Note: the PDK is modified. The flow below ran on ASAP7 with modified .lib files, in which the cells' delays, pin capacitances and power were randomly rescaled. The results are therefore not those of the original ASAP7. The other PDK files (.lef, .gds, wire RC) are unchanged.

==> config.mk <==
export PLATFORM = asap7
export DESIGN_NAME = csa_accum_ctrl
export DESIGN_NICKNAME = d
export VERILOG_FILES = /design/src/rtl/csa_accum_ctrl.sv
export SDC_FILE = /design/constraint.sdc
export NUM_CORES = 1
export LEC_CHECK = 0
export ABC_CLOCK_PERIOD_IN_PS = 310
export BUFFER_PORTS_ARGS = -buffer_cell BUFx2_ASAP7_75t_R
export CORE_MARGIN = 2
export CORE_UTILIZATION = 30
export CORNER = TC
export CTS_CLUSTER_DIAMETER = 5
export DETAILED_ROUTE_END_ITERATION = 8
export HOLD_SLACK_MARGIN = 3.0
export PLACE_DENSITY = 0.56
export SYNTH_ARGS = -nofsm -noshare
export SYNTH_HDL_FRONTEND = slang
export SYNTH_SLANG_ARGS = --single-unit
export TC_NLDM_LIB_FILES = /design/modified/asap7sc7p5t_AO_RVT_TT_nldm_211120.lib /design/modified/asap7sc7p5t_INVBUF_RVT_TT_nldm_220122.lib /design/modified/asap7sc7p5t_OA_RVT_TT_nldm_211120.lib /design/modified/asap7sc7p5t_SIMPLE_RVT_TT_nldm_211120.lib /design/modified/asap7sc7p5t_SEQ_RVT_TT_nldm_220123.lib
==> constraint.sdc <==
# times in ps, capacitances in fF
create_clock -name clk -period 310 [get_ports clk]
set_input_delay 15.5 -clock clk [delete_from_list [all_inputs] [get_ports clk]]
set_output_delay 15.5 -clock clk [all_outputs]
set_load 1 [all_outputs]
==> src/rtl/csa_accum_ctrl.sv <==
// Multi-operand accumulator sequencer: one 3:2 carry-save step per accepted operand,
// then a single carry-propagate resolve cycle per packet before handing off the result.
module csa_accum_ctrl #(
    parameter int W       = 4,
    parameter int ACC_W   = 10,
    parameter int MAX_OPS = 2**(ACC_W-W)
) (
    input  logic                 clk,
    input  logic                 rst,
    input  logic                 in_valid,
    output logic                 in_ready,
    input  logic [W-1:0]         in_data,
    input  logic                 in_last,
    output logic                 out_valid,
    input  logic                 out_ready,
    output logic [ACC_W-1:0]     out_sum,
    output logic [ACC_W-W:0]     out_count,
    output logic                 out_trunc
);
    localparam int CW = ACC_W - W + 1;
    localparam logic [CW-1:0] MAX_CNT = CW'(MAX_OPS);
    localparam bit ONE_OP = (MAX_OPS == 1);

    typedef enum logic [1:0] {IDLE, ACCUM, RESOLVE, DONE} state_t;

    state_t           state_q;
    logic [ACC_W-1:0] s_q, c_q;
    logic [CW-1:0]    count_q;
    logic             trunc_q;
    logic             in_ready_q;
    logic             out_valid_q;
    logic [ACC_W-1:0] out_sum_q;
    logic [CW-1:0]    out_count_q;
    logic             out_trunc_q;

    logic [ACC_W-1:0] x_d, csa_s_d, csa_c_d;
    logic [CW-1:0]    cnt_d;
    logic             accept;

    // The 3:2 step keeps the running total as redundant sum/carry vectors.
    assign x_d     = ACC_W'(in_data);
    assign csa_s_d = s_q ^ c_q ^ x_d;
    assign csa_c_d = ((s_q & c_q) | (s_q & x_d) | (c_q & x_d)) << 1;
    assign cnt_d   = count_q + 1'b1;
    assign accept  = in_valid && in_ready_q;

    always_ff @(posedge clk or posedge rst) begin
        if (rst) begin
            state_q     <= IDLE;
            s_q         <= '0;
            c_q         <= '0;
            count_q     <= '0;
            trunc_q     <= 1'b0;
            in_ready_q  <= 1'b1;
            out_valid_q <= 1'b0;
            out_sum_q   <= '0;
            out_count_q <= '0;
            out_trunc_q <= 1'b0;
        end else begin
            case (state_q)
                IDLE: if (accept) begin
                    s_q     <= x_d;
                    c_q     <= '0;
                    count_q <= CW'(1);
                    if (in_last || ONE_OP) begin
                        trunc_q    <= !in_last;
                        in_ready_q <= 1'b0;
                        state_q    <= RESOLVE;
                    end else begin
                        state_q    <= ACCUM;
                    end
                end
                ACCUM: if (accept) begin
                    s_q     <= csa_s_d;
                    c_q     <= csa_c_d;
                    count_q <= cnt_d;
                    if (in_last || cnt_d == MAX_CNT) begin
                        trunc_q    <= !in_last;
                        in_ready_q <= 1'b0;
                        state_q    <= RESOLVE;
                    end
                end
                RESOLVE: begin
                    // Exact: MAX_OPS bounds the true sum below 2**ACC_W.
                    out_sum_q   <= s_q + c_q;
                    out_count_q <= count_q;
                    out_trunc_q <= trunc_q;
                    out_valid_q <= 1'b1;
                    state_q     <= DONE;
                end
                DONE: if (out_ready) begin
                    out_valid_q <= 1'b0;
                    s_q         <= '0;
                    c_q         <= '0;
                    count_q     <= '0;
                    trunc_q     <= 1'b0;
                    in_ready_q  <= 1'b1;
                    state_q     <= IDLE;
                end
                default: state_q <= IDLE;
            endcase
        end
    end

    assign in_ready  = in_ready_q;
    assign out_valid = out_valid_q;
    assign out_sum   = out_sum_q;
    assign out_count = out_count_q;
    assign out_trunc = out_trunc_q;
endmodule

==> asap7_excerpts/config.mk <==
# Excerpt of asap7/config.mk
# The design's config.mk overrides what is set with ?=.
export DONT_USE_CELLS          = *x1p*_ASAP7* *xp*_ASAP7*
export DONT_USE_CELLS          += SDF* ICG*
export IO_PLACER_H             ?= M4
export IO_PLACER_V             ?= M5
export PLACE_DENSITY ?= 0.60
export MIN_ROUTING_LAYER       ?= M2
export MIN_CLK_ROUTING_LAYER   ?= M4
export MAX_ROUTING_LAYER       ?= M7
==> asap7_excerpts/tech.lef <==
# Excerpt of asap7/lef/asap7_tech_1x_201209.lef
LAYER M2
  TYPE ROUTING ;
  DIRECTION HORIZONTAL ;
  WIDTH 0.018 ;
  PITCH 0.045 0.036 ;
END M2
LAYER M3
  TYPE ROUTING ;
  DIRECTION VERTICAL ;
  PITCH 0.036 ;
  WIDTH 0.018 ;
END M3
LAYER M4
  TYPE ROUTING ;
  DIRECTION HORIZONTAL ;
  PITCH 0.048 ;
  WIDTH 0.024 ;
END M4
LAYER M5
  TYPE ROUTING ;
  DIRECTION VERTICAL ;
  PITCH 0.048 ;
  WIDTH 0.024 ;
END M5
LAYER M6
  TYPE ROUTING ;
  DIRECTION HORIZONTAL ;
  PITCH 0.064 ;
  WIDTH 0.032 ;
END M6
LAYER M7
  TYPE ROUTING ;
  DIRECTION VERTICAL ;
  PITCH 0.064 ;
  WIDTH 0.032 ;
  TYPE ROUTING ;
  DIRECTION VERTICAL ;
END M7
# Excerpt of asap7/lef/asap7sc7p5t_28_R_1x_220121a.lef
SITE asap7sc7p5t
  CLASS CORE ;
  SIZE 0.054 BY 0.270 ;
END asap7sc7p5t
==> asap7_excerpts/setRC.tcl <==
# Excerpt of asap7/setRC.tcl
# Resistance in kohm and capacitance in fF, per um of wire. Final timing uses extracted values instead.
set_layer_rc -layer M2 -resistance 4.62311E-02 -capacitance 1.84542E-01
set_layer_rc -layer M3 -resistance 3.63251E-02 -capacitance 1.53955E-01
set_layer_rc -layer M4 -resistance 2.03083E-02 -capacitance 1.89434E-01
set_layer_rc -layer M5 -resistance 1.93005E-02 -capacitance 1.71593E-01
set_layer_rc -layer M6 -resistance 1.18619E-02 -capacitance 1.76146E-01
set_layer_rc -layer M7 -resistance 1.25311E-02 -capacitance 1.47030E-01
set_wire_rc -signal -resistance 3.23151E-02 -capacitance 1.73323E-01
set_wire_rc -clock -resistance 5.13971E-02 -capacitance 1.44549E-01
==> asap7_excerpts/modified/cells.lib <==
/* Modified .lib (not the original ASAP7 values) */
/* An excerpt, not the whole library; the values are the modified ones that the flow read. Cells:
   for some kinds of gate, the type with the most total area after synthesis (run 1). Some cells of
   the worst setup path after layout (run 1) are included. Delay tables are given for some arcs of
   that path, cut to the rows and columns near its slews and loads. Of an arc's conditions, only
   those that set its delay on the path are kept. Further tables are examples, with their first few
   index points only. All files have the units and conditions of the first. Everything else is left
   out. */
/* /design/modified/asap7sc7p5t_AO_RVT_TT_nldm_211120.lib (modified) */
library (asap7sc7p5t_AO_RVT_TT_nldm_211120) {
  delay_model : table_lookup;
  capacitive_load_unit (1,ff);
  leakage_power_unit : "1pW";
  time_unit : "1ps";
  voltage_unit : "1V";
  nom_voltage : 0.7;
  lu_table_template (delay_template_7x7_x1) {
    variable_1 : input_net_transition;
    variable_2 : total_output_net_capacitance;
  }
  power_lut_template (power_template_7x7_x1) {
    variable_1 : input_transition_time;
    variable_2 : total_output_net_capacitance;
  }
  cell (AO21x1_ASAP7_75t_R) {
    area : 0.08748;
    leakage_power () {
      value : 146.813;
    }
    pin (Y) {
      direction : output;
      function : "(A1 * A2) + (B)";
      timing () {
        related_pin : "A1";
        timing_sense : positive_unate;
        timing_type : combinational;
        cell_fall (delay_template_7x7_x1) {
          index_1 ("10, 20");
          index_2 ("0.72, 1.44");
          values ( \
            "23.0737, 26.3891", \
            "26.6258, 29.9283" \
          );
        }
      }
      internal_power () {
        related_pin : "B";
        when : "(!A1 * !A2)";
        rise_power (power_template_7x7_x1) {
          index_1 ("5, 10");
          index_2 ("0.72, 1.44");
          values ( \
            "0.082879, 0.0862033", \
            "0.0794678, 0.0826043" \
          );
        }
      }
    }
    pin (A1) {
      direction : input;
      capacitance : 0.739513;
    }
    pin (A2) {
      direction : input;
      capacitance : 0.758127;
    }
    pin (B) {
      direction : input;
      capacitance : 0.75908;
    }
  }
}
/* /design/modified/asap7sc7p5t_INVBUF_RVT_TT_nldm_220122.lib (modified) */
library (asap7sc7p5t_INVBUF_RVT_TT_nldm_211120) {
  lu_table_template (delay_template_7x7_x1) {
    variable_1 : input_net_transition;
    variable_2 : total_output_net_capacitance;
  }
  cell (BUFx2_ASAP7_75t_R) {
    area : 0.0729;
    leakage_power () {
      value : 199.182;
    }
    pin (Y) {
      direction : output;
      function : "A";
      timing () {
        related_pin : "A";
        timing_sense : positive_unate;
        timing_type : combinational;
        cell_rise (delay_template_7x7_x1) {
          index_1 ("5, 10");
          index_2 ("1.44, 2.88, 5.76");
          values ( \
            "11.9974, 14.3463, 18.579", \
            "13.2567, 15.5563, 19.8666" \
          );
        }
      }
    }
    pin (A) {
      direction : input;
      capacitance : 0.699905;
    }
  }
  cell (INVx1_ASAP7_75t_R) {
    area : 0.04374;
    leakage_power () {
      value : 71.1107;
    }
    pin (Y) {
      direction : output;
      function : "!A";
    }
    pin (A) {
      direction : input;
      capacitance : 0.675722;
    }
  }
  cell (INVx2_ASAP7_75t_R) {
    area : 0.05832;
    pin (Y) {
      direction : output;
      function : "!A";
      timing () {
        related_pin : "A";
        timing_sense : negative_unate;
        timing_type : combinational;
        cell_rise (delay_template_7x7_x1) {
          index_1 ("5, 10, 20");
          index_2 ("1.44, 2.88");
          values ( \
            "5.06491, 7.3435", \
            "6.45789, 8.72617", \
            "8.63515, 11.559" \
          );
        }
      }
    }
    pin (A) {
      direction : input;
      capacitance : 1.30016;
    }
  }
}
/* /design/modified/asap7sc7p5t_OA_RVT_TT_nldm_211120.lib (modified) */
library (asap7sc7p5t_OA_RVT_TT_nldm_211120) {
  lu_table_template (delay_template_7x7_x1) {
    variable_1 : input_net_transition;
    variable_2 : total_output_net_capacitance;
  }
  power_lut_template (power_template_7x7_x1) {
    variable_1 : input_transition_time;
    variable_2 : total_output_net_capacitance;
  }
  cell (OA21x2_ASAP7_75t_R) {
    area : 0.10206;
    leakage_power () {
      value : 199.161;
    }
    pin (Y) {
      direction : output;
      function : "(A1 * B) + (A2 * B)";
      timing () {
        related_pin : "A2";
        timing_sense : positive_unate;
        timing_type : combinational;
        cell_fall (delay_template_7x7_x1) {
          index_1 ("5, 10, 20, 40");
          index_2 ("1.44, 2.88");
          values ( \
            "21.3746, 24.4826", \
            "22.6015, 25.7196", \
            "25.4371, 28.5539", \
            "30.8538, 33.9887" \
          );
        }
      }
      internal_power () {
        related_pin : "B";
        when : "(!A1 * A2)";
        rise_power (power_template_7x7_x1) {
          index_1 ("5, 10");
          index_2 ("1.44, 2.88, 5.76");
          values ( \
            "0.152752, 0.160134, 0.167623", \
            "0.149496, 0.156655, 0.164336" \
          );
        }
      }
    }
    pin (A1) {
      direction : input;
      capacitance : 0.693355;
    }
    pin (A2) {
      direction : input;
      capacitance : 0.731114;
    }
    pin (B) {
      direction : input;
      capacitance : 0.715817;
    }
  }
}
/* /design/modified/asap7sc7p5t_SIMPLE_RVT_TT_nldm_211120.lib (modified) */
library (asap7sc7p5t_SIMPLE_RVT_TT_nldm_211120) {
  lu_table_template (delay_template_7x7_x1) {
    variable_1 : input_net_transition;
    variable_2 : total_output_net_capacitance;
  }
  cell (AND2x2_ASAP7_75t_R) {
    area : 0.08748;
    leakage_power () {
      value : 229.173;
    }
    pin (Y) {
      direction : output;
      function : "(A * B)";
      timing () {
        related_pin : "A";
        timing_sense : positive_unate;
        timing_type : combinational;
        cell_rise (delay_template_7x7_x1) {
          index_1 ("5, 10, 20");
          index_2 ("1.44, 2.88, 5.76");
          values ( \
            "15.3048, 18.127, 23.0304", \
            "16.2589, 19.0726, 23.9947", \
            "18.0771, 20.886, 25.7956" \
          );
        }
      }
    }
    pin (A) {
      direction : input;
      capacitance : 0.546158;
    }
    pin (B) {
      direction : input;
      capacitance : 0.594744;
    }
  }
  cell (FAx1_ASAP7_75t_R) {
    area : 0.20412;
    pin (CON) {
      direction : output;
      function : "(!A * !B) + (!A * !CI) + (!B * !CI)";
      timing () {
        related_pin : "CI";
        timing_sense : negative_unate;
        timing_type : combinational;
        when : "(A * !B)";
        cell_fall (delay_template_7x7_x1) {
          index_1 ("10, 20");
          index_2 ("1.44, 2.88, 5.76");
          values ( \
            "17.459, 24.7638, 39.2486", \
            "20.1832, 27.5704, 41.9699" \
          );
        }
      }
    }
    pin (SN) {
      direction : output;
      function : "(A * B * !CI) + (A * !B * CI) + (!A * B * CI) + (!A * !B * !CI)";
    }
    pin (A) {
      direction : input;
      capacitance : 2.2837;
    }
    pin (B) {
      direction : input;
      capacitance : 2.49589;
    }
    pin (CI) {
      direction : input;
      capacitance : 1.86807;
    }
  }
  cell (MAJx2_ASAP7_75t_R) {
    area : 0.13122;
    leakage_power () {
      value : 403.114;
    }
    pin (Y) {
      direction : output;
      function : "(A * B) + (A * C) + (B * C)";
    }
    pin (A) {
      direction : input;
      capacitance : 0.747022;
    }
    pin (B) {
      direction : input;
      capacitance : 1.40964;
    }
    pin (C) {
      direction : input;
      capacitance : 1.19876;
    }
  }
  cell (NAND2x1_ASAP7_75t_R) {
    area : 0.08748;
    leakage_power () {
      value : 201.63;
    }
    pin (Y) {
      direction : output;
      function : "(!A) + (!B)";
      timing () {
        related_pin : "A";
        timing_sense : negative_unate;
        timing_type : combinational;
        cell_rise (delay_template_7x7_x1) {
          index_1 ("5, 10, 20");
          index_2 ("0.72, 1.44, 2.88");
          values ( \
            "6.95266, 8.93867, 12.8123", \
            "8.10197, 10.1532, 14.0139", \
            "10.553, 12.5655, 16.474" \
          );
        }
      }
    }
    pin (A) {
      direction : input;
      capacitance : 0.940674;
    }
    pin (B) {
      direction : input;
      capacitance : 0.940814;
    }
  }
  cell (NOR2x1_ASAP7_75t_R) {
    area : 0.08748;
    leakage_power () {
      value : 91.0897;
    }
    pin (Y) {
      direction : output;
      function : "(!A * !B)";
      timing () {
        related_pin : "A";
        timing_sense : negative_unate;
        timing_type : combinational;
        cell_rise (delay_template_7x7_x1) {
          index_1 ("5, 10");
          index_2 ("0.72, 1.44");
          values ( \
            "7.31197, 9.52236", \
            "8.49657, 10.7244" \
          );
        }
      }
    }
    pin (A) {
      direction : input;
      capacitance : 0.89121;
    }
    pin (B) {
      direction : input;
      capacitance : 0.90529;
    }
  }
  cell (OR2x2_ASAP7_75t_R) {
    area : 0.08748;
    pin (Y) {
      direction : output;
      function : "(A) + (B)";
      timing () {
        related_pin : "B";
        timing_sense : positive_unate;
        timing_type : combinational;
        cell_fall (delay_template_7x7_x1) {
          index_1 ("20, 40, 80");
          index_2 ("1.44, 2.88");
          values ( \
            "29.5074, 33.2058", \
            "35.9274, 39.6813", \
            "44.9874, 48.9089" \
          );
        }
      }
    }
    pin (A) {
      direction : input;
      capacitance : 0.618195;
    }
    pin (B) {
      direction : input;
      capacitance : 0.635332;
    }
  }
  cell (OR3x1_ASAP7_75t_R) {
    area : 0.08748;
    leakage_power () {
      value : 133.362;
    }
    pin (Y) {
      direction : output;
      function : "(A) + (B) + (C)";
    }
    pin (A) {
      direction : input;
      capacitance : 0.721641;
    }
    pin (B) {
      direction : input;
      capacitance : 0.674736;
    }
    pin (C) {
      direction : input;
      capacitance : 0.675085;
    }
  }
  cell (TIEHIx1_ASAP7_75t_R) {
    area : 0.04374;
    leakage_power () {
      value : 1.42047;
    }
    pin (H) {
      direction : output;
      function : "1";
    }
  }
  cell (XNOR2x2_ASAP7_75t_R) {
    area : 0.16038;
    leakage_power () {
      value : 551.131;
    }
    pin (Y) {
      direction : output;
      function : "(A * B) + (!A * !B)";
      timing () {
        related_pin : "B";
        timing_sense : negative_unate;
        timing_type : combinational;
        when : "!A";
        cell_rise (delay_template_7x7_x1) {
          index_1 ("10, 20, 40");
          index_2 ("1.44, 2.88");
          values ( \
            "27.9532, 31.0367", \
            "30.7589, 33.8658", \
            "35.4089, 38.5129" \
          );
        }
      }
    }
    pin (A) {
      direction : input;
      capacitance : 1.03101;
    }
    pin (B) {
      direction : input;
      capacitance : 0.996769;
    }
  }
}
/* /design/modified/asap7sc7p5t_SEQ_RVT_TT_nldm_220123.lib (modified) */
library (asap7sc7p5t_SEQ_RVT_TT_nldm_220123) {
  lu_table_template (delay_template_7x7) {
    variable_1 : input_net_transition;
    variable_2 : total_output_net_capacitance;
  }
  power_lut_template (passive_power_template_7x1) {
    variable_1 : input_transition_time;
  }
  cell (DFFASRHQNx1_ASAP7_75t_R) {
    area : 0.37908;
    leakage_power () {
      value : 453.031;
    }
    pin (QN) {
      direction : output;
      function : "IQN";
      timing () {
        related_pin : "CLK";
        timing_sense : non_unate;
        timing_type : rising_edge;
        cell_fall (delay_template_7x7) {
          index_1 ("20, 40");
          index_2 ("1.44, 2.88, 5.76");
          values ( \
            "72.0673, 82.4291, 97.741", \
            "78.5254, 88.8902, 104.207" \
          );
        }
      }
    }
    pin (CLK) {
      direction : input;
      capacitance : 0.435125;
      internal_power () {
        when : "(!D * !RESETN * !SETN * !QN)";
        rise_power (passive_power_template_7x1) {
          index_1 ("5, 10, 20");
          values ( \
            "0.237642, 0.235056, 0.230713" \
          );
        }
      }
    }
    pin (D) {
      direction : input;
      capacitance : 0.527978;
    }
    pin (RESETN) {
      direction : input;
      capacitance : 0.695403;
    }
    pin (SETN) {
      direction : input;
      capacitance : 1.01468;
    }
    ff (IQN,IQNN) {
      clear : "!SETN";
      clocked_on : "CLK";
      next_state : "!D";
      preset : "!RESETN";
    }
  }
}
# results with the modified .lib
Word-level counts from Yosys, hierarchy flattened
Cells that the tools add are included.
{ "op_classes": {"n_bitwise": 7, "div": 0, "n_shift": 0, "order_cmp": 0, "mux": 30, "add_sub_neg": 2, "n_eq_ne": 9, "n_reduce_logical": 10, "multipliers": 0} }
{ "op_table": {"columns": ["cell", "n"], "rows": [
  ["one-hot mux 10 bit (3 select lines)", 2],
  ["2-to-1 mux 10 bit", 5],
  ["2-to-1 mux 7 bit", 3],
  ["one-hot mux 7 bit (3 select lines)", 1],
  ["AND 9 x 4 -> 9 bit", 2],
  ["OR 9 bit", 2],
  ["adder 10 bit", 1],
  ["2-to-1 mux 1 bit", 10],
  ["2-to-1 mux 2 bit", 5],
  ["!= test 2 bit (second input constant)", 5],
  ["bitwise XOR 10 bit", 1],
  ["bitwise XOR 10 x 4 -> 10 bit", 1],
  ["AND 9 bit", 1],
  ["one-hot mux 2 bit (4 select lines)", 1],
  ["AND reduction 4 bit", 2],
  ["adder 7 x 1 -> 7 bit (second input constant)", 1],
  ["== test 7 bit (second input constant)", 1],
  ["one-hot mux 1 bit (3 select lines)", 2],
  ["AND reduction 6 bit", 1],
  ["== test 2 bit (second input constant)", 2],
  ["nonzero test 3 bit", 1],
  ["== test 2 x 1 -> 1 bit (second input constant)", 1],
  ["logical NOT 2 bit", 1],
  ["one-hot mux 1 bit (2 select lines)", 1],
  ["other kinds (5)", 5]
]} }
{ "word_totals": {"memories": 0, "out_inout_bits": 20, "wordCells": 68, "input_bits": 9, "mem_bits_ro": 0, "mem_bits_rw": 0, "latchBits": 0, "ff_bits": 50} }

Longest topological paths before layout
Gate-level depths: netlist (run 1).
{ "logic_depth": {"ltp_word": 6, "ltp_mapped": 9, "mapped_depth_nobuf": 9} }

Worst setup path before layout (run 1)
Ideal clock, no wire load.
{ "synth_path": {"path_type": "register to register", "startpoint": "register s_q[1]", "endpoint": "register out_sum_q[9] (netlist: out_sum[9])", "period_less_slack_ps": 337.4, "path_stages_with_launch": 10, "setup_time_ps": 22.4, "arrival_ps": 315.0, "path_slack_ps": -27.4, "path_cell_list": "DFFASRHQNx1 -> OR2x2 -> INVx1 -> FAx1 -> MAJx2 -> MAJx2 -> OA21x2 -> AO21x1 -> XNOR2x2 -> AO21x1"} }
{ "synth_between": {"elab_chain_cells": 1} }
{ "synth_lines": {"columns": ["element", "line", "rtl"], "rows": [
  ["from (decl)", "27", "logic [ACC_W-1:0] s_q, c_q;"],
  ["from (signal assigned)", "74", "s_q <= csa_s_d;"],
  ["adder 10 bit", "85", "out_sum_q <= s_q + c_q;"],
  ["to (signal assigned)", "85", null],
  ["to (decl)", "32", "logic [ACC_W-1:0] out_sum_q;"]
]} }
No other way between the ends.
A chain may end at the register's enable or synchronous reset.

Worst setup path in the final report (run 1)
{ "layout_path": {"startpoint": "register c_q[1]", "endpoint": "register out_sum_q[9] (netlist: out_sum[9])"} }
{ "layout_between": {"elab_chain_cells": 1} }
{ "layout_lines": {"columns": ["element", "line", "rtl"], "rows": [
  ["from (decl)", "27", null],
  ["from (signal assigned)", "75", "c_q <= csa_c_d;"],
  ["adder 10 bit", "85", null]
]} }
No other way between the ends.

The excerpt's cells in the synthesized netlist (run 1)
{ "synth_cells_by_type": {"columns": ["cell_type", "n", "total_area_um2"], "rows": [
  ["DFFASRHQNx1", 49, 18.575],
  ["OA21x2", 37, 3.776],
  ["AO21x1", 31, 2.712],
  ["INVx1", 47, 2.056],
  ["OR3x1", 18, 1.575],
  ["MAJx2", 10, 1.312],
  ["XNOR2x2", 8, 1.283],
  ["BUFx2", 15, 1.094],
  ["NAND2x1", 10, 0.875],
  ["OR2x2", 9, 0.787],
  ["AND2x2", 8, 0.700],
  ["NOR2x1", 5, 0.437],
  ["FAx1", 1, 0.204],
  ["TIEHIx1", 1, 0.044],
  ["types not in the excerpt (14)", 55, 6.736],
  ["all cells", 304, 42.165]
]} }

Cell delays on the worst setup path of the routed design (run 1)
With extracted wires. A load is pins plus wire; the timer also models wire resistance, so a delay can differ from the table's value at that load.
{ "layout_path_start": {"path_type": "register to register", "launch_clk_at_ps": 42.4} }
{ "layout_arcs": {"columns": ["cell_type", "pins", "edges", "wire_delay_in_ps", "in_slew_ps", "fanout", "output_load_fF", "cell_delay_ps"], "rows": [
  ["DFFASRHQNx1", "CLK -> QN", "rise -> fall", 0.0, 20.1, 2, 1.59, 73.1],
  ["OR2x2", "B -> Y", "fall -> fall", 0.1, 32.9, 2, 2.27, 35.8],
  ["INVx2", "A -> Y", "fall -> rise", 0.1, 15.7, 2, 2.72, 10.0],
  ["FAx1", "CI -> CON", "rise -> fall", 0.1, 12.3, 2, 2.07, 21.2],
  ["MAJx2", "A -> Y", "fall -> fall", 0.3, 36.3, 1, 0.90, 29.7],
  ["MAJx2", "A -> Y", "fall -> fall", 0.1, 9.4, 2, 1.65, 24.0],
  ["OA21x2", "A2 -> Y", "fall -> fall", 0.1, 11.3, 2, 1.90, 23.9],
  ["AO21x1", "A1 -> Y", "fall -> fall", 0.1, 11.7, 1, 0.94, 24.7],
  ["XNOR2x2", "B -> Y", "fall -> rise", 0.0, 12.3, 1, 0.83, 27.3],
  ["AO21x1", "A2 -> Y", "rise -> rise", 0.1, 9.2, 1, 0.58, 19.0]
]} }
{ "layout_capture": {"arrival_ps": 332.2, "t_required_ps": 334.2, "path_slack_ps": 2.0} }

# results with the modified .lib
==> results by stage, run 1 <==
Timing:
- Final hold analysis gives a worst-case slack of 8.105 ps.
- The final critical path takes up a little under 100% of the cycle.
- After layout, the minimum clock period comes to 308.0 ps.
- Across all setup checks in the final design, the least slack found is roughly 2.0 ps.
- Setup repair after global routing could not meet its margin everywhere.
- The transition time of the tightest slew-check pin is 131.5 ps.
- The final hold violation count was 0.
- The max-slew violation count is 0.
- The worst relative slew slack is about three fifths.
- Setup violations remaining at the end of the flow were counted as 0.
- Static timing analysis puts the maximum clock frequency at 3247 MHz.
- The clock skew is 3.352 ps.

Route:
- The routed design uses between 400 and 500 um of M3 wire.
- The violation count after the first detailed-routing iteration is 63.
- The vias after detailed routing is 3083.
- The detail-routed via count per cell is 6.141.
- The routed design uses 84 um of M4 wire.
- The count of antenna-violating nets left after detailed routing is 0.
- The count of TritonRoute iterations in the first routing pass is 3.
- The wire length per cell after detailed routing is ~1.9 um.
- The overall routed net length is 929 um.
- In the routed design, unresolved DRC markers number 0.
- The wire length on M2 is 379 um.

Yosys:
- The sequential fraction of the synthesis area is 44.05%.
- The synthesized netlist occupies a cell area of 42.17 um^2.
- The most frequently used cell type in the post-synthesis netlist is DFFASRHQNx1.
- The area fraction of the dominant cell type after synthesis is 44.05%.
- The largest total area in the synthesized netlist belongs to DFFASRHQNx1.
- For this run, the number of Yosys warnings is 1.
- Each instance of the synthesized netlist takes up on average 0.1387 um^2.
- Synthesis instantiated 28 different standard cells from the library.
- By area the synthesized netlist is led by DFFASRHQNx1 44%, OA21x2 9.0%, AO21x1 6.4%.
- For this run, asynchronously set or reset flops after synthesis account for 100.0%.
- For this run, the leading register cell type out of synthesis is DFFASRHQNx1.
- The number of synthesized register bits is 49.
- Counting every instance in the synthesized netlist gives 304.
- Ranked by instance count, the synthesized netlist is headed by 49 x DFFASRHQNx1, 47 x INVx1, 37 x OA21x2.

Global routing:
- The total congestion overflow is 0.
- The wire length of the first global-routing pass is 1509 um.
- Across every metal layer, demand over resource in global routing totals 4.726%.
- The pin count of the biggest net entering global routing is 31.
- The number of global-route vias before repair is 2983.

Clock tree:
- The maximum count of clock buffers along a single path is 2.
- The number of CTS-inserted buffers is 5.
- The clock tree from TritonCTS is done.
- CTS built an H-tree with a depth of 2.
- The TritonCTS sink count is approximately 50.
- The insertion delay to the later sink of the worst-skew pair is between 40 and 50 ps.
- The CTS root buffer is BUFx4.
- Post-CTS repair changed the size of 0 cells.
- Clock-pin slew was measured on the worst setup and hold paths at between 20 and 25 ps.

Placed design:
- The count of buffers inserted at the top-level ports is 28.
- The worst setup slack after placement is -2.764 ps.
- The post-placement cell area is 50.71 um^2.
- Detailed placement ended at an HPWL of 664.7 um.
- The final weighted congestion in routability-driven placement is 0.5104.
- The number of cells after detailed placement is roughly 490.

Pwr:
- The net switching component of the power is 460.2 uW.
- Net switching is 42.12% of the power.
- Dividing total power by cell area gives a power density of 20790 nW/um^2.
- Summed over all cells, the static leakage comes to 0.05884 uW.
- The internal portion of the total power is 632.4 uW.
- The sequential power share is 24.9%.
- In this run, the combinational gates consume roughly three fifths of the power.
- The clock network is responsible for 13.8% of the overall power.
- The peak ir drop on the vdd network is 5.286 mV.

Floorplanning:
- Measured along the x axis, the die boundary spans between 15 and 20 um.
- The die outline area is around 250 um^2.
- In this run the standard cell core region covers 136.7 um^2.
- Once the floorplan was initialized, standard cells occupied a little under a third of the core.
- The floorplan row count is 43.
- Measured along the y axis, the die boundary spans 15.86 um.
- The top-level port count is 29.

Worst setup path:
- The worst setup path is captured at a flip-flop.
- The worst setup path is launched from a flip-flop.
- The kind of critical path is flip-flop to flip-flop.
- The critical path arrival is 332 ps.
- The data required time at the worst endpoint is 334 ps.
- The maximum fanout along the worst path is 2.

Status:
- The flow ran to the end, and the final reports show no timing, DRC or antenna violations.

Layout:
- The number of filler cells placed in the layout is 713.
- After routing the design area is 52.55 um^2.
- The non-filler instance count after layout is approximately 500.
- The number of antenna diodes in the final layout is 0.
- The combined area of the multi-input logic cells is around 20 um^2.
- For this run, the share of the core covered by cells in the final layout is 38.45%.
- The register cell area after layout is 18.57 um^2.
- At the end of the flow, the number of nets in the layout was 425.
- The post-route netlist has 40.14% of its cells at a drive strength greater than 1.
- Compared with the post-synthesis result, the final layout area differs by 24.62%.

Run:
- The max-cap violation count is 0.

Min path:
- The kind of path behind the tightest hold check is input pin to flip-flop.
-- area by class of cell --
class                   count  area share (%)
inverters                  47           3.940
multi-input cells         191           38.65
well taps                  86           4.772
clock buffers               7           1.970
repair buffers             72           11.04
tie cells                  49           4.079
clock inverters             1          0.1942
flip-flops and latches     49           35.35
-- power groups by stage --
stage | clock (uW) | combinational [uW] | sequential (uW)
floorplan | 0 | 491 | 285
global placement | 0 | 664 | 276
detailed placement | 0 | 667 | 277
CTS | 154 | 674 | 273
global route | 160 | 708 | 277
finish | 150 | 670 | 272
-- path summary, 6_finish.rpt --
kind	slack, ps	start	to	cells past startpoint
max in group asynchronous	210	rst	s_q[2]	5
min reg2reg	68	in_ready	in_ready	1
max	2	c_q[1]	out_sum[9]	9
min in group asynchronous	11	rst	out_count[4]	4
max reg2reg	2	c_q[1]	out_sum[9]	9
min	8	in_data[3]	c_q[4]	4
-- critical path: stages (launching register included) --
cell	delay [ps]
DFFASRHQNx1	73
OR2x2	36
INVx2	10
FAx1	21
MAJx2	30
MAJx2	24
OA21x2	24
AO21x1	25
XNOR2x2	27
AO21x1	19
-- logic make-up after synthesis --
family / Yosys count / synth area share (%)
xor gates and xnor gates: 14 / 5.325
DFF: 49 / 44.05
and+or+nand+nor: 63 / 13.28
other: 1 / 0.1037
buffers and inverters: 63 / 7.676
AOI/OAI and AO/OA: 103 / 25.97
adders and majority gates: 11 / 3.596
-- cells in the final DEF (no fill, tap or decap), drive strengths merged --
cell,count
AND2,8
AND3,7
AND4,4
AO21,32
AO22,5
AO221,3
AO32,2
AOI22,1
BUF,79
DFFASRHQN,49
FA,1
INV,48
MAJ,10
NAND2,10
NOR2,5
OA21,37
OA211,6
OA222,1
OAI21,11
OAI22,5
OR2,9
OR3,18
OR4,2
TIEHI,49
XNOR2,8
XOR2,6
-- flip-flops by register name, summed over array words and instances (netlist names) --
signal,cells
s_q,10
trunc_q,1
count_q,7
c_q,9
out_valid,1
out_sum,10
out_trunc,1
state_q,2
in_ready,1
out_count,7
-- timing repair --
action	4_1_cts	5_1_grt
hold buffers	6	0
setup buffers	2	1
pin swaps	6	1
setup endpoints to repair	1	1
endpoints found under the hold margin	21	0
-- per-layer routing --
layer  global-route usage, %  part of all wire, %
M2                     10.58                   41
M3                     9.109                   48
M4                     2.110                  9.0
M5                     1.296                  2.3
M6                         0                    0
M7                         0                    0
-- through the flow --
stage	total power, uW	TNS [ps]
CTS	1101	0
global route	1144	-3.810
global placement	940.0	0
floorplan	776.3	-27.30
detailed placement	944.5	-2.764
finish	1093	0
(Power assumes the default switching activity.)
==> run 2: changes to the inputs <==
PLACE_DENSITY = 0.59   (was 0.56)
# results with the modified .lib
==> run 2 against run 1 <==
  * Fmax shrank 0.13%
  * Total power decreased by 3.6%
  * Via count unchanged
  * Clock power down 24%
  * First-iteration DRC count is 49% lower
  * Clock skew fell by 0.50 ps
  * Final area fell by 0.92%
  * Core utilization decreased by 0.35 points
  * Worst hold slack worse by 4.8 ps
  * Critical path type unchanged
  * Highest routed layer unchanged
==> results by stage, run 2 (synthesis gave the netlist of run 1 again) <==
Status:
- The run finished with clean final reports.

Worst setup path:
- The maximum fanout along the worst path is 2.
- For this design, the slowest cell found on the critical path is DFFASRHQNx1.
- The capturing element type of the critical path is a flip-flop.
- The critical path in this run is classified as flip-flop to flip-flop.
- The largest incremental delay on the critical path is between 70 and 80 ps.
- The signal on the critical path passes through OR2x2 > INVx2 > FAx1 > MAJx2 > MAJx2 > OA21x2 > AO21x1 > XNOR2x2 > AO21x1.
- The combined buffer and inverter count along the critical path is 1.
- The data required time at the worst endpoint is about 330 ps.
- The cell family contributing the most delay on the critical path is adder cells.
- The critical path arrival is 331 ps.
- The worst setup path is launched from a flip-flop.

Pwr:
- The internal portion of the total power is 603.5 uW.
- The cell area power density is 20230 nW/um^2.
- For this design the static power due to leakage is 0.05765 uW.
- Net switching is 42.68% of the power.
- Per report_power, the combinational group accounts for 63.2% of the total.
- The sequential power share is about a quarter.
- The net switching component of the power is ~450 uW.
- Per report_power, the clock group accounts for 10.9% of the total.
- The peak ir drop on the vdd network is 4.162 mV.

Timing:
- After layout, the minimum clock period comes to 308.4 ps.
- Setup repair after global routing could not meet its margin everywhere.
- The transition time of the tightest slew-check pin is between 90 and 100 ps.
- The max-slew violation count is 0.
- The clock skew is between 2 and 3 ps.
- The final hold violation count is 0.
- Of the available clock period, the critical path in the final layout requires 99.48%.
- The minimum hold slack is around 3.3 ps.
- In this run the tightest slew margin relative to its limit is about 70%.
- The maximum frequency from static timing analysis is 3243 MHz.
- Setup violations remaining at the end of the flow were counted as 0.

Floorplanning:
- The die is approximately 16 um wide.
- The floorplan step defined a die boundary enclosing 251.4 um^2.
- The core area is 136.7 um^2.
- The top-level port count is 29.
- From bottom edge to top edge, the die measures around 16 um.
- The floorplan has 43 rows.
- The initial utilization of the core area, before any placement, comes to 30.85%.

Clock tree:
- CTS placed an instance of BUFx4 at the clock tree root.
- Counting along the longest clock path gives a buffer depth of 2.
- The insertion delay to the later sink of the worst-skew pair is 42 ps.
- TritonCTS built the clock tree.
- The count of H-tree levels built during CTS is 2.
- Post-CTS repair changed the size of 0 cells.
- Clock-pin slew was measured on the worst setup and hold paths at 19 ps.
- Counting the buffers created by CTS gives 5.
- The tree built by TritonCTS fans out to 49 sinks.

Route:
- The routed design has 897 um of wire.
- Using the TritonRoute via totals, the vias-per-cell ratio works out to ~6.2.
- Dividing the detail-routed wire length by the instance count gives 1.798 um.
- The count of TritonRoute iterations in the first routing pass is 2.
- Once detail routing completed, the nets flagged for antenna violations numbered 0.
- For this run, design rule violations remaining after detail routing come to 0.
- Detailed routing inserted a total of around 3100 vias.
- The violation count after the first detailed-routing iteration is 32.

Global routing:
- The wire length of the first global-routing pass is 1467 um.
- The number of global-route vias before repair is approximately 3000.
- The pin count of the biggest net entering global routing is 37.
- Summed over all layers, the global routing overflow is 0.
- The total track usage is 4.543%.

Layout:
- The fraction of layout cells with a size suffix above 1 is 39.71%.
- In the layout the commonest cells are 49 x DFFASRHQNx1, 49 x TIEHIx1, 46 x INVx1.
- Counting the fill cells in the layout gives just under 700.
- The post-layout utilization of the core is 38.09%.
- Relative to the synthesized area, the layout overhead comes to 23.48%.
- The repair_antennas step left the layout with diodes totalling 0.
- The net count of the finished layout is approximately 420.

Placed design:
- The final weighted congestion in routability-driven placement is 0.5159.
- The HPWL after detailed placement is around 660 um.
- The count of buffers inserted at the top-level ports is 28.

Min path:
- The kind of path behind the tightest hold check is input pin to async pin.

Run:
- The max-cap violation count is 0.
[run 2: cell types whose count changed in the layout (fill, tap and decap cells not counted)]
cell | previous run | this run
BUFx16f | 1 | 0
BUFx6f | 0 | 1
INVx2 | 1 | 2
INVx5 | 1 | 0
BUFx3 | 38 | 35
[run 2: cell type report]
cell class / instances / area [um^2] / share of cell area (%)
Clock buffer: 6 / 0.7144 / 1.372
Sequential cell: 49 / 18.57 / 35.68
Clock inverter: 1 / 0.05832 / 0.1120
Inverter: 47 / 2.070 / 3.976
Tie cell: 49 / 2.143 / 4.116
Tap cell: 86 / 2.508 / 4.817
Multi-Input combinational cell: 191 / 20.31 / 39.01
Timing Repair Buffer: 70 / 5.686 / 10.92
[run 2: timing repair]
item / 4_1_cts / 5_1_grt
setup buffers: 1 / 0
pin swaps: 5 / 0
endpoints found under the setup margin: 1 / 1
hold buffers: 6 / 0
gates cloned: 0 / 0
endpoints found under the hold margin: 16 / 0
[run 2: worst paths after layout]
path / startpoint / end / slack (ps) / cells past startpoint
min in group clk: in_data[3] / c_q[4] / 12 / 4
worst min register to register: in_ready / in_ready / 68 / 1
worst max register to register: c_q[1] / out_sum[9] / 2 / 9
worst max-delay path: c_q[1] / out_sum[9] / 2 / 9
worst min-delay path: rst / count_q[2] / 3 / 4
max in group asynchronous: rst / out_sum[3] / 223 / 5
[run 2: power groups by stage]
stage | logic, uW | clock network [uW] | registers [uW]
4_1_cts | 672 | 116 | 273
3_5_place_dp | 667 | 0 | 278
6_report | 666 | 114 | 273
3_3_place_gp | 664 | 0 | 276
2_1_floorplan | 491 | 0 | 285
5_1_grt | 703 | 121 | 277
[run 2: routing by layer]
metal	GRT usage [%]	wire [um]	vias up
M7	0	0	-
M6	0	0	0
M4	1.825	86	18
M1	-	-	1193
M2	10.21	363	1753
M3	8.987	430	119
M5	1.099	17	0
[run 2: tightest hold or removal path, cell delays in order]
cell and delay (ps):
BUFx2 11, BUFx2 12, BUFx2 12, INVx1 35
[run 2: metrics by stage]
step	std cells	total power [uW]	worst slack, ps	cell area [um^2]	setup TNS, ps
finish	499	1053	1.606	52.07	0
global route	499	1101	-5.992	52.07	-5.992
CTS	499	1062	0.7920	52.07	0
detailed placement	485	944.6	-6.050	50.77	-6.050
global placement	485	939.8	1.365	50.77	0
floorplan	352	776.3	-21.83	44.28	-27.30
==> run 3: changes to the inputs <==
CORE_ASPECT_RATIO = 0.6   (was unset)
# results with the modified .lib
==> run 3 against run 2 <==
  * The flow now finishes with violations (setup timing)
  * Final area fell by 0.78%
  * Core utilization is essentially flat
  * Via count rose by 2.9%
  * Largest power group unchanged
  * Clock-buffer cell count unchanged
  * Global-route usage about the same
  * Fmax is 0.53% lower
  * Combinational power up 2%
==> results by stage, run 3 (synthesis gave the netlist of run 1 again) <==
Status:
- The run finished, with violations left.
- The final reports fail on setup timing.

Pwr:
- For this design the static power due to leakage is 0.05825 uW.
- The total design power is 1053 uW.
- The peak ir drop on the vdd network is between 6 and 7 mV.
- The cell area power density is 20380 nW/um^2.

Timing:
- The max-slew violation count is 0.
- The final hold violation count is 0.
- The worst pin sits at a relative slew slack of between 50% and 60%.
- The transition time of the tightest slew-check pin is 156.5 ps.
- After layout, the minimum clock period comes to 310.0 ps.
- The final setup slack of the worst path is -0.04183 ps.
- Setup repair after global routing could not meet its margin everywhere.
- The clock skew is 2.364 ps.
- Setup violations remaining at the end of the flow were counted as 1.
- The final worst-path cycle share is 100.0%.
- The maximum frequency from static timing analysis is 3225 MHz.

Route:
- The violation count after the first detailed-routing iteration is 83.
- The wire length per cell after detailed routing is 1.990 um.
- After detailed routing, the number of remaining DRC violations is 0.
- The detail route stage leaves a number of antenna-violating nets equal to 0.
- For this block, the via count after detailed routing is 3172.
- The final layout contains routed wiring with a total length of about 960 um.
- The count of TritonRoute iterations in the first routing pass is 3.
- Using the TritonRoute via totals, the vias-per-cell ratio works out to 6.581.

Clock tree:
- The TritonCTS sink count is 49.
- In this run, CTS created clock tree buffers numbering 5.
- The maximum count of clock buffers along a single path is 2.
- The root buffer cell chosen for the clock tree is BUFx4.
- TritonCTS built the clock tree.
- After clock tree synthesis, the clock-pin slew on the worst setup and hold paths is roughly 18 ps.
- The count of H-tree levels built during CTS is 2.
- At the later pin of the worst-skew pair, clock insertion delay measures 40 ps.

Global routing:
- Global routing consumed, over all layers together, 4.572% of the routing resources.
- The pin count of the biggest net entering global routing is 24.
- The total congestion overflow is 0.
- The number of global-route vias before repair is approximately 2900.
- The wire length of the first global-routing pass is 1508 um.

Layout:
- The fraction of layout cells with a size suffix above 1 is 39.90%.
- The number of antenna diodes in the final layout is 0.
- Leaving out fill and tap cells, the most frequent cells in the layout are 49 x DFFASRHQNx1, 49 x TIEHIx1, 47 x INVx1.
- The final layout contains 426 nets.
- From synthesis to final layout, the design area changed by 22.51%.

Floorplanning:
- In this run the count of I/O pins placed on the die edge is 29.
- After floorplanning, the core was sized to cover 135.7 um^2.
- The floorplan row count is 33.
- The floorplan step set the die width to 19.31 um.
- The initial core utilization is 31.08%.
- The die covers between 200 and 300 um^2.
- The vertical extent of the die is 13.18 um.

Worst setup path:
- The critical path arrival is approximately 330 ps.
- The kind of start point of the critical path is a flip-flop.
- By startpoint and endpoint, the worst setup path is classified as flip-flop to flip-flop.
- In this run the worst path has a maximum fanout of 2.
- STA puts the critical path data required time at 331 ps.
- The capturing element type of the critical path is a flip-flop.

Run:
- Max-cap violations in this run came to 0.

Placed design:
- Routability-driven placement finished with a final weighted congestion of 0.5686.
- The worst setup slack after placement is -3.965 ps.
- The count of buffers inserted at the top-level ports is 28.
- Detailed placement finished with a half-perimeter wire length of 699.5 um.

Min path:
- In this run the worst hold path is classified as input pin to async pin.
## run 3: cell types whose count changed in the layout (fill, tap and decap cells not counted)
| cell | delta |
|---|---|
| INVx1 | +1 |
| BUFx3 | +4 |
| BUFx5 | +1 |
| BUFx2 | -1 |
| BUFx10 | -1 |
| INVx2 | -1 |
## run 3: worst paths after layout
| check | depth (start not counted) | to | slack (ps) | from |
|---|---|---|---|---|
| max in group asynchronous | 4 | out_trunc | 220 | rst |
| min | 3 | out_count[4] | 9 | rst |
| min reg2reg | 1 | in_ready | 69 | in_ready |
| max | 9 | out_sum[9] | -0.04 | c_q[1] |
| max reg2reg | 9 | out_sum[9] | -0.04 | c_q[1] |
| min in group clk | 4 | trunc_q | 14 | in_last |
## run 3: repair_timing
item / in CTS / in global routing
setup buffers: 3 / 1
endpoints found under the setup margin: 1 / 2
resized for setup: 0 / 0
hold endpoints to repair: 23 / 0
hold buffers: 5 / 0
pin swaps: 3 / 1
## run 3: critical path, cell delays in order, from the launching register on
cell and delay [ps]:
DFFASRHQNx1 72, OR2x2 35, INVx2 10, FAx1 21, MAJx2 30, MAJx2 26
OA21x2 25, AO21x1 24, XNOR2x2 27, AO21x1 19
## run 3: area by class of cell
class,count,area [um^2]
Fill cell,675,84.02
Multi-Input combinational cell,191,20.31
Sequential cell,49,18.57
Timing Repair Buffer,73,5.963
Tie cell,49,2.143
Inverter,47,2.070
Tap cell,66,1.925
Clock buffer,6,0.6269
Clock inverter,1,0.04374
## run 3: power by group
part           internal [uW]  leakage, uW  switching [uW]  total [uW]
Clock                   45.8      0.00113            56.7         102
Sequential               231       0.0124            40.3         271
Combinational            322       0.0447             357         679
Total                    598       0.0582             454        1050
## run 3: layer usage
layer	global-route usage, %	wire length [um]	up-vias
M7	0	0	-
M6	0	0	0
M2	12.19	429	1775
M3	7.676	403	181
M4	1.850	110	17
M1	-	-	1199
M5	0.7847	16	0
## run 3: through the flow
| step | TNS, ps | util, % | area [um^2] | hold slack [ps] | instances |
|---|---|---|---|---|---|
| floorplan | -27.30 | - | 44.28 | 24.76 | 352 |
| global placement | -0.6089 | 37.05 | 50.27 | 39.84 | 466 |
| detailed placement | -3.965 | 37.05 | 50.27 | 39.45 | 466 |
| CTS | 0 | 38.01 | 51.57 | 8.719 | 481 |
| global route | -7.798 | 38.07 | 51.66 | 10.69 | 482 |
| finish | -0.04183 | 38.07 | 51.66 | 8.846 | 482 |
